**src/rtl/zxbus_pkg.sv**
```systemverilog
// Shared constants for the GS mailbox host-side slave: default port map,
// status filler bits and the idle bus value.
package zxbus_pkg;
    localparam logic [7:0] DATA_PORT_DEF   = 8'hB3;
    localparam logic [7:0] CMD_PORT_DEF    = 8'hBB;
    localparam logic [7:0] RST_PORT_DEF    = 8'h33;
    localparam logic [5:0] STATUS_FILL     = 6'b111111;
    localparam logic [7:0] BUS_IDLE        = 8'hFF;
endpackage

```
**src/rtl/zxbus_strobe_sync.sv**
```systemverilog
// Three-flop synchroniser for an asynchronous ZX access strobe, with a
// single-cycle rising-edge event taken from the settled stages.
module zxbus_strobe_sync (
    input  logic cpu_clock,
    input  logic rst_n,
    input  logic strobe,
    output logic rise
);
    logic s1, s2, s3;

    // Preset to 1 so a strobe already active at reset release is not an edge.
    always_ff @(posedge cpu_clock or negedge rst_n) begin
        if (!rst_n) begin
            s1 <= 1'b1;
            s2 <= 1'b1;
            s3 <= 1'b1;
        end else begin
            s1 <= strobe;
            s2 <= s1;
            s3 <= s2;
        end
    end

    assign rise = s2 & ~s3;
endmodule

```
**src/rtl/zxbus_slave.sv**
```systemverilog
// Host-side end of the GS mailbox: ZX port decode, command/data capture,
// shared handshake flags and the combinational ZX read mux.
module zxbus_slave
    import zxbus_pkg::*;
#(
    parameter logic [7:0] DATA_PORT = DATA_PORT_DEF,
    parameter logic [7:0] CMD_PORT  = CMD_PORT_DEF,
    parameter logic [7:0] RST_PORT  = RST_PORT_DEF
) (
    input  logic       cpu_clock,
    input  logic       rst_n,
    input  logic [7:0] zx_a,
    input  logic       zx_iorq_n,
    input  logic       zx_rd_n,
    input  logic       zx_wr_n,
    input  logic [7:0] zx_d_in,
    output logic [7:0] zx_d_out,
    output logic       zx_d_oe,
    input  logic [7:0] data_port_output,
    input  logic       data_bit_output,
    input  logic       data_bit_wr,
    input  logic       command_bit_output,
    input  logic       command_bit_wr,
    output logic [7:0] data_port_input,
    output logic [7:0] command_port_input,
    output logic       data_bit_input,
    output logic       command_bit_input,
    output logic       zx_rst_req
);
    logic rd_acc, wr_acc;
    logic rd_ev, wr_ev;
    logic sel_data, sel_cmd, sel_rst;
    logic wr_data, wr_cmd, wr_rst, rd_data;

    assign rd_acc = ~zx_iorq_n & ~zx_rd_n;
    assign wr_acc = ~zx_iorq_n & ~zx_wr_n;

    zxbus_strobe_sync u_rd_sync (
        .cpu_clock (cpu_clock),
        .rst_n     (rst_n),
        .strobe    (rd_acc),
        .rise      (rd_ev)
    );

    zxbus_strobe_sync u_wr_sync (
        .cpu_clock (cpu_clock),
        .rst_n     (rst_n),
        .strobe    (wr_acc),
        .rise      (wr_ev)
    );

    assign sel_data = (zx_a == DATA_PORT);
    assign sel_cmd  = (zx_a == CMD_PORT);
    assign sel_rst  = (zx_a == RST_PORT);

    // Address and data have been stable on the pins for two cycles by the
    // time the event fires, so they are captured directly. A write wins
    // over a concurrent read.
    assign wr_data = wr_ev & sel_data;
    assign wr_cmd  = wr_ev & sel_cmd;
    assign wr_rst  = wr_ev & sel_rst & zx_d_in[7];
    assign rd_data = rd_ev & ~wr_ev & sel_data;

    always_ff @(posedge cpu_clock or negedge rst_n) begin
        if (!rst_n) begin
            data_port_input    <= 8'h00;
            command_port_input <= 8'h00;
            zx_rst_req         <= 1'b0;
        end else begin
            if (wr_data) data_port_input    <= zx_d_in;
            if (wr_cmd)  command_port_input <= zx_d_in;
            zx_rst_req <= wr_rst;
        end
    end

    // Host events take priority over Z80 strobes so no handshake is lost.
    always_ff @(posedge cpu_clock or negedge rst_n) begin
        if (!rst_n) begin
            data_bit_input    <= 1'b0;
            command_bit_input <= 1'b0;
        end else begin
            if (wr_data)          data_bit_input <= 1'b1;
            else if (rd_data)     data_bit_input <= 1'b0;
            else if (data_bit_wr) data_bit_input <= data_bit_output;

            if (wr_cmd)              command_bit_input <= 1'b1;
            else if (command_bit_wr) command_bit_input <= command_bit_output;
        end
    end

    always_comb begin
        zx_d_out = BUS_IDLE;
        zx_d_oe  = 1'b0;
        if (rd_acc && sel_data) begin
            zx_d_out = data_port_output;
            zx_d_oe  = 1'b1;
        end else if (rd_acc && sel_cmd) begin
            zx_d_out = {data_bit_input, STATUS_FILL, command_bit_input};
            zx_d_oe  = 1'b1;
        end
    end
endmodule

```
**config.mk**
```make
export PLATFORM = ihp-sg13g2
export DESIGN_NAME = zxbus_slave
export DESIGN_NICKNAME = d
export VERILOG_FILES = /design/src/rtl/zxbus_pkg.sv /design/src/rtl/zxbus_strobe_sync.sv /design/src/rtl/zxbus_slave.sv
export SDC_FILE = /design/constraint.sdc
export NUM_CORES = 1
export LEC_CHECK = 0
export ABC_AREA = 1
export BUFFER_PORTS_ARGS = -buffer_cell sg13g2_buf_2
export CAP_MARGIN = 10
export CORE_MARGIN = 35
export CORE_UTILIZATION = 40
export CTS_CLUSTER_SIZE = 4
export DETAILED_ROUTE_END_ITERATION = 16
export HOLD_SLACK_MARGIN = 0.12
export MAX_ROUTING_LAYER = Metal4
export PLACE_DENSITY = 0.7
export SLEW_MARGIN = 20
export SYNTH_ARGS = -nofsm -noshare
export SYNTH_HDL_FRONTEND = slang
export SYNTH_HIERARCHICAL = 1
export SYNTH_SLANG_ARGS = --single-unit
```
**constraint.sdc**
```tcl
create_clock -name cpu_clock -period 1.4 [get_ports cpu_clock]
set_input_delay 0.07 -clock cpu_clock [delete_from_list [all_inputs] [get_ports cpu_clock]]
set_output_delay 0.07 -clock cpu_clock [all_outputs]
set_load 0.02 [all_outputs]
```
## Word-level counts from Yosys, hierarchy flattened

Index checks and enable logic that the tools add are counted.
Widths: inputs -> output; s select.

| storage, ports and cells | value |
|---|---|
| flip-flop bits (word level) | 25 |

| operators by class | value |
|---|---|
| equality and inequality tests | 3 |
| multiplexer cells | 9 |
| bitwise operators | 16 |
| reduce and logical (&&, ||, !) cells | 4 |

Operator list:

| operator | count |
|---|---|
| $eq 8x8->1 const B | 2 |
| $mux 8 | 2 |
| $and 1x1->1 | 10 |
| $eq 8x6->1 const B | 1 |
| $mux 1 | 7 |
| $not 1->1 | 6 |
| $reduce_bool 3->1 | 1 |
| $logic_and 1x1->1 | 2 |
| $reduce_bool 2->1 | 1 |

## Depth between registers and ports, before layout

Gate-level depths: netlist of run 1.

| logic depth | value |
|---|---|
| word-level depth | 7 |
| gate-level depth with buffers | 8 |
| depth with buffers taken out | 7 |

## Modules after synthesis

Netlist of run 1, hierarchy kept.

Modules (own cells, without submodules):

| module | instances | cells an instance | area each (um2) | sequential area each (um2) |
|---|---|---|---|---|
| zxbus_slave | 1 | 111 | 1,741.8 | 930.8 |
| zxbus_strobe_sync | 2 | 6 | 170.6 | 147.0 |

## Worst setup path before layout of run 1

No wires, ideal clock.

| path | value |
|---|---|
| path type | register -> register |
| start | register u_wr_sync.s3 |
| end | register data_port_input[0] |
| library setup time | 0.126 ns |
| data arrival time | 0.675 ns |
| setup slack | 0.599 ns |
| stages on the path, launching flop included | 8 |
| path buffers | 1 |
| clock period less this slack | 0.801 ns |
| cell sequence | dfrbpq_1 -> inv_2 -> nor2_2 -> nand2_2 -> nor2_2 -> nand2_2 -> buf_8 -> o21ai_1 |

| between the ends | value |
|---|---|
| word-level cells in the longest chain between the ends | 3 |

RTL lines:

| item | RTL line | text |
|---|---|---|
| from (decl) | zxbus_strobe_sync.sv:9 | `logic s1, s2, s3;` |
| from (signal assigned) | zxbus_strobe_sync.sv:16 | `s3 <= 1'b1;` |
| from (signal assigned) | zxbus_strobe_sync.sv:20 | `s3 <= s2;` |
| $not 1->1 | zxbus_strobe_sync.sv:24 | `assign rise = s2 & ~s3;` |
| $and 1x1->1 | zxbus_strobe_sync.sv:24 |  |
| via wr_ev | zxbus_slave.sv:31 | `logic rd_ev, wr_ev;` |
| $and 1x1->1 | zxbus_slave.sv:59 | `assign wr_data = wr_ev & sel_data;` |
| to (signal assigned) | zxbus_slave.sv:70 | `if (wr_data) data_port_input <= zx_d_in;` |
| to (decl) | zxbus_slave.sv:24 | `output logic [7:0] data_port_input,` |

The timed path passes the listed nets, and every way through them passes these cells.
A chain may end at the register's enable or synchronous reset.

## Worst setup path after layout of run 1

| path | value |
|---|---|
| start | input zx_a[6] |
| end | output zx_d_out[4] |

| between the ends | value |
|---|---|
| word-level cells in the longest chain between the ends | 3 |

RTL lines:

| item | RTL line | text |
|---|---|---|
| from (decl) | zxbus_slave.sv:12 | `input logic [7:0] zx_a,` |
| $eq 8x8->1 | zxbus_slave.sv:52 | `assign sel_data = (zx_a == DATA_PORT);` |
| $logic_and 1x1->1 | zxbus_slave.sv:94 | `if (rd_acc && sel_data) begin` |
| $mux 8 | zxbus_slave.sv:94 |  |
| to (decl) | zxbus_slave.sv:17 | `output logic [7:0] zx_d_out,` |

No other way between the ends.

==> metrics.yaml, run 1 <==
detailed_routing:
  metal4_length_um: 121
  post-route-drc-count: 0
  drt-total-wl_mm: 5.96
  topRoutingLayerUsed: "Metal4"
  viasPerCell: 5.14
  drt_iter0_drc: 33
  wl_metal3_mm: 2.69
  drt-pass1-iter-count: 4
  metal2_length_mm: 3.16
  via_count: 1099
  ant_nets: 0
  wl_per_cell_um: 27.9
sta:
  slew_headroom_pct: 91.2
  drv_fanout: 0
  setup_tns_ns: 0
  whs_ns: 0.132
  clock_skew_ns: 0.00380
  fmax_ghz: 0.779
  setup_viol: 0
  finalCriticalPeriod_ns: 1.28
  fin_crit_sh_pct: 91.7
  hold_viol: 0
  drv_slew: 0
  rsz0062_at_grt: "no"
  worst_slew_pin_slew_ns: 0.220
yosys:
  synth_comb_area_leader: "simple AND/OR/NAND/NOR gates"
  ys_types: 20
  synth_cells: 123
  seq_area_frac_synth_pct: 58.8
  syn_area_um2: 2080
  postSynthAreaPerCell_um2: 16.9
  synth-seq-cells: 25
  synth_xor_xnor_area_share_pct: 0
  synth_compound_area_share_pct: 4.79
  ys_warn_count: 5
  synth.area.mux_share_pct: 0.871
  syn-num-nets: 156
  synth-simple-area-share_pct: 29.6
critical_path:
  cpMaxStageDelayCell: "dlygate4sd3_1"
  cp_num_buf_inv: 4
  arrival_ns: 1.21
  max_stage_delay_ns: 0.36
  end_kind: "output port"
  path_max_fanout: 6
  startpoint_type: "input port"
  worst_path_most_repeated_cell: "buf_2"
  cp_top_family: "buffers and inverters"
  path_cells: "dlygate4sd3_1, buf_2, inv_1, nand2_1, nor2_1, nor2b_2, nand3b_1, buf_2"
  crit_type: "in -> out"
  required_ns: 1.33
cts:
  post-cts-setup-buffers: 0
  htreeDepth: 2
  cts.sinks: 25
  cts_buffers: 5
  root_buffer: "buf_4"
  cts_resized: 0
  clkLatencyLatePin_ns: 0.19
  clk_pin_slew_ns: 0.05
  cts_tree: "done"
  clockBufferDepth: 2
layout:
  n_antenna_cell: 0
  area_growth_pct: 45.1
  nFillCells: 254
  final_common_cell: "buf_2"
  nNetsFinal: 246
  final_layout_size_suffix_gt1_share_pct: 36.4
  layout_common_cells: "buf_2 (60), nand2_1 (32), dfrbpq_1 (25)"
outcome:
  outcome: "finished, final reports clean"
floorplanning:
  dieHeight_um: 142
  die_w_um: 142
  initial_core_util_pct: 42.5
  rows: 18
  io_pins: 61
  die_area_um2: 20200
  core_area_um2: 4900
  n_tap_cell: 0
global_routing:
  antenna_found_initial: 0
  grt_pass1_wl_mm: 8.22
  grt_overflow: 0
  grt_pass1_vias: 1111
  grt_start_max_net_pins: 9
  grt.total_usage_pct: 5.52
power:
  leakagePower_nw: 138
  ir_worst_vdd_mv: 5.46
  fin_total_pwr_mw: 1.40
  power.density_nw_per_um2: 464
placed_design:
  gp_congestion: 0.725
  port_buffers: 60
  place_hpwl_mm: 4.92
hold_path:
  hp-class: "in -> reg"
flow_run:
  max_cap_violations: 0
[registers in the layout, summed over array words and instances, names as in the netlist]
| signal | flops |
|---|---|
| command_port_input | 8 |
| u_wr_sync/s3 | 1 |
| u_wr_sync/s2 | 1 |
| u_rd_sync/s2 | 1 |
| zx_rst_req | 1 |
| u_rd_sync/s1 | 1 |
| data_bit_input | 1 |
| data_port_input | 8 |
| command_bit_input | 1 |
| u_rd_sync/s3 | 1 |
| u_wr_sync/s1 | 1 |
[path summary, 6_finish.rpt]
check	start	endpoint	slack (ns)	cells past startpoint
setup / recovery	zx_a[6]	zx_d_out[4]	0.12	8
hold / removal	command_bit_output	command_bit_input$_DFFE_PN0P_	0.13	4
setup reg to reg	u_wr_sync/s3$_DFF_PN1_	data_port_input[5]$_DFFE_PN0P_	0.48	7
hold reg to reg	u_wr_sync/s1$_DFF_PN1_	u_wr_sync/s2$_DFF_PN1_	0.20	0
max in group asynchronous	rst_n	command_bit_input$_DFFE_PN0P_	0.63	3
min in group asynchronous	rst_n	u_wr_sync/s1$_DFF_PN1_	0.48	2
[synthesized netlist by cell type]
cell type	count	share of area (%)
nor2b_2	1	0.61
nor2_2	5	2.6
buf_8	1	1.1
nand2b_1	2	0.87
nor2_1	3	1.0
inv_1	13	3.4
nor2b_1	3	1.3
nor3_2	1	0.78
nor4_1	1	0.52
buf_4	1	0.70
nand2_1	32	11
inv_2	2	0.70
nand3b_1	6	3.7
dfrbpq_1	25	59
nand3_1	10	4.4
nand2_2	4	2.1
mux2_1	1	0.87
and3_1	1	0.61
a21oi_1	2	0.87
o21ai_1	9	3.9
[layer usage]
metal	vias up	global-route usage, %
Metal5	-	-
Metal4	0	0
Metal3	24	6.19
Metal2	480	10.2
Metal1	595	-
[tightest hold or removal path, delay by kind of cell]
| kind | cells | cell delay, ns |
|---|---|---|
| AOI/OAI and AO/OA | 1 | 0.05 |
| buffers and inverters | 1 | 0.05 |
| and+or+nand+nor | 2 | 0.10 |
[layout make-up]
| class | instances | area, um^2 | area share (%) |
|---|---|---|---|
| clock buffers | 5 | 72.6 | 2.40 |
| clock inverters | 3 | 16.3 | 0.540 |
| inverters | 15 | 85.3 | 2.82 |
| multi-input cells | 81 | 735 | 24.3 |
| flip-flops and latches | 25 | 1220 | 40.5 |
| repair buffers | 85 | 889 | 29.4 |
[stage by stage]
stage / area, um^2 / instances / utilization (%) / setup WS (ns)
after floorplan: 2080 / 123 / - / 0.599
after detailed placement: 2640 / 188 / 53.9 / 0.493
after global routing: 3020 / 214 / 61.7 / 0.0221
after global placement: 2640 / 188 / 53.9 / 0.553
after CTS: 2990 / 212 / 61.0 / 0.0422
final: 3020 / 214 / 61.7 / 0.116
[kinds of logic (layout without fill, tap and decap cells)]
kind of cell	after synthesis	after routing
flip-flops	25	25
multiplexers	1	1
buffers and inverters	17	108
AND/OR/NAND/NOR	69	69
AO/OA/AOI/OAI	11	11
[what timing repair did]
item	CTS	global route
hold endpoints to repair	24	1
hold buffers	16	3
setup endpoints to repair	0	1
[report_power, final]
part           internal, mW  switching (mW)
Clock                 0.138           0.148
Sequential            0.975         0.00778
Combinational        0.0754          0.0571
Note: power is estimated with default switching activity, not from simulation.
==> inputs of run 2 (changes only) <==
--- a/constraint.sdc
+++ b/constraint.sdc
@@ -3,2 +3,2 @@
 set_output_delay 0.07 -clock cpu_clock [all_outputs]
-set_load 0.02 [all_outputs]
+set_load 0.05 [all_outputs]
==> metrics.yaml, run 2 (synthesis results as in run 1) <==
sta:
  drv_slew: 0  # unchanged
  fmax_ghz: 0.763  # -2.1%
  drv_fanout: 0  # unchanged
  worst_slew_pin_slew_ns: 0.221  # +0.00112 ns
  setup_tns_ns: 0  # unchanged
  fin_crit_sh_pct: 93.6  # +1.9 points
  clock_skew_ns: 0.00586  # +0.00205 ns
  setup_viol: 0  # unchanged
  slew_headroom_pct: 91.2  # about the same
  rsz0062_at_grt: "no"
  finalCriticalPeriod_ns: 1.31  # +0.0269 ns
  hold_viol: 0  # unchanged
  fin_ws_ns: 0.0892  # -0.0269 ns
cts:
  cts_tree: "done"
  cts_resized: 0  # unchanged
  cts_buffers: 5  # unchanged
  cts.sinks: 25  # unchanged
  root_buffer: "buf_4"
  clockBufferDepth: 2  # unchanged
  clk_pin_slew_ns: 0.05  # about the same
  clkLatencyLatePin_ns: 0.19  # about the same
  htreeDepth: 2  # unchanged
floorplanning:
  dieHeight_um: 142  # unchanged
  rows: 18  # unchanged
  initial_core_util_pct: 42.5  # unchanged
  core_area_um2: 4900  # unchanged
  die_w_um: 142  # unchanged
  die_area_um2: 20200  # unchanged
  io_pins: 61  # unchanged
  n_tap_cell: 0  # unchanged
layout:
  utilization_pct: 61.7  # unchanged
  nNetsFinal: 246  # unchanged
  n_antenna_cell: 0  # unchanged
  nFillCells: 267  # +5.1%
  layout_common_cells: "buf_2 (60), nand2_1 (32), dfrbpq_1 (25)"
  reg_top3: "command_port_input (8), data_port_input (8)"
  final_common_cell: "buf_2"
  final_layout_size_suffix_gt1_share_pct: 36.4  # unchanged
  area_growth_pct: 45.1  # unchanged
outcome:
  outcome: "finished, final reports clean"
global_routing:
  grt_pass1_vias: 1186  # +6.8%
  grt.total_usage_pct: 5.58  # +0.055 points
  grt_start_max_net_pins: 9  # unchanged
  grt_overflow: 0  # unchanged
  grt_pass1_wl_mm: 8.55  # +3.9%
  antenna_found_initial: 0  # unchanged
detailed_routing:
  viasPerCell: 5.03  # -2.0%
  drt-pass1-iter-count: 4  # unchanged
  drt_iter0_drc: 44  # +33%
  ant_nets: 0  # unchanged
  wl_per_cell_um: 27.8  # about the same
  drt-total-wl_mm: 5.96  # about the same
  post-route-drc-count: 0  # unchanged
  via_count: 1077  # -2.0%
critical_path:
  cp_num_buf_inv: 3  # -1
  required_ns: 1.33  # about the same
  end_kind: "output port"
  worst_path_most_repeated_cell: "buf_2"
  arrival_ns: 1.24  # +0.03 ns
  path_max_fanout: 6  # unchanged
  crit_type: "in -> out"
  cp_top_family: "buffers and inverters"
  path_cells: "dlygate4sd3_1, buf_2, nand2_1, nor2_1, nor2b_2, nand3b_1, buf_2"
  max_stage_delay_ns: 0.35  # about the same
  cpMaxStageDelayCell: "dlygate4sd3_1"
  startpoint_type: "input port"
  rrSetupSlack_ns: 0.44  # -0.04 ns
power:
  power.density_nw_per_um2: 469  # +1.2%
  leakagePower_nw: 136  # -1.4%
  ir_worst_vdd_mv: 7.70  # +41%
flow_run:
  max_cap_violations: 0  # unchanged
placed_design:
  port_buffers: 60  # unchanged
  place_hpwl_mm: 4.92  # about the same
  dp_slack_ns: 0.460  # -0.0334 ns
  gp_congestion: 0.724  # about the same
hold_path:
  hp-class: "in -> reg"
==> run 2: cell counts in the layout (fill, tap and decap cells not counted) <==
No cell type changed its count.
==> run 2: cell type report <==
type	instances	area [um^2]	share of cell area, %
flip-flops and latches	25	1220	40.5
repair buffers	85	889	29.4
multi-input cells	81	735	24.3
inverters	15	85.3	2.82
clock buffers	5	72.6	2.40
clock inverters	3	16.3	0.540
==> run 2: per-stage QoR <==
step                total power [mW]  hold slack, ns  cells  cell area [um^2]
finish                          1.42           0.120    214              3020
global route                    1.46           0.132    214              3020
CTS                             1.43           0.121    212              2990
detailed placement              1.11           0.185    188              2640
global placement                1.11           0.186    188              2640
floorplan                       1.05           0.166    123              2080
==> run 2: timing repair <==
action	CTS	global route
hold buffers	16	3
setup endpoints to repair	0	1
setup buffers	0	0
endpoints found under the hold margin	21	1
==> run 2: worst min-delay path: stages <==
cell and delay [ns]:
buf_2 0.06, nor3_2 0.05, inv_1 0.06, nor4_1 0.04
==> run 2: worst paths after layout <==
kind / end / cells past startpoint / startpoint
max: zx_d_out[2] / 7 / zx_a[5]
min: zx_rst_req$_DFF_PN0_ / 4 / zx_a[2]
max reg2reg: data_port_input[6]$_DFFE_PN0P_ / 7 / u_wr_sync/s3$_DFF_PN1_
min reg2reg: u_wr_sync/s2$_DFF_PN1_ / 0 / u_wr_sync/s1$_DFF_PN1_
max in group asynchronous: command_port_input[6]$_DFFE_PN0P_ / 3 / rst_n
min in group asynchronous: u_wr_sync/s1$_DFF_PN1_ / 2 / rst_n
==> run 2: per-layer routing <==
metal	vias to the layer above	share of wire, %	GRT usage (%)	wire [um]
Metal5	-	0	-	0
Metal4	0	1.1	0	66
Metal3	14	46	6.62	2720
Metal2	474	53	9.83	3170
Metal1	589	-	-	-
==> run 2: report_power, final <==
group          internal (mW)  switching, mW  total (mW)
Clock                  0.138          0.150       0.288
Sequential             0.974        0.00763       0.982
Combinational         0.0757         0.0727       0.148
Total                   1.19          0.230        1.42
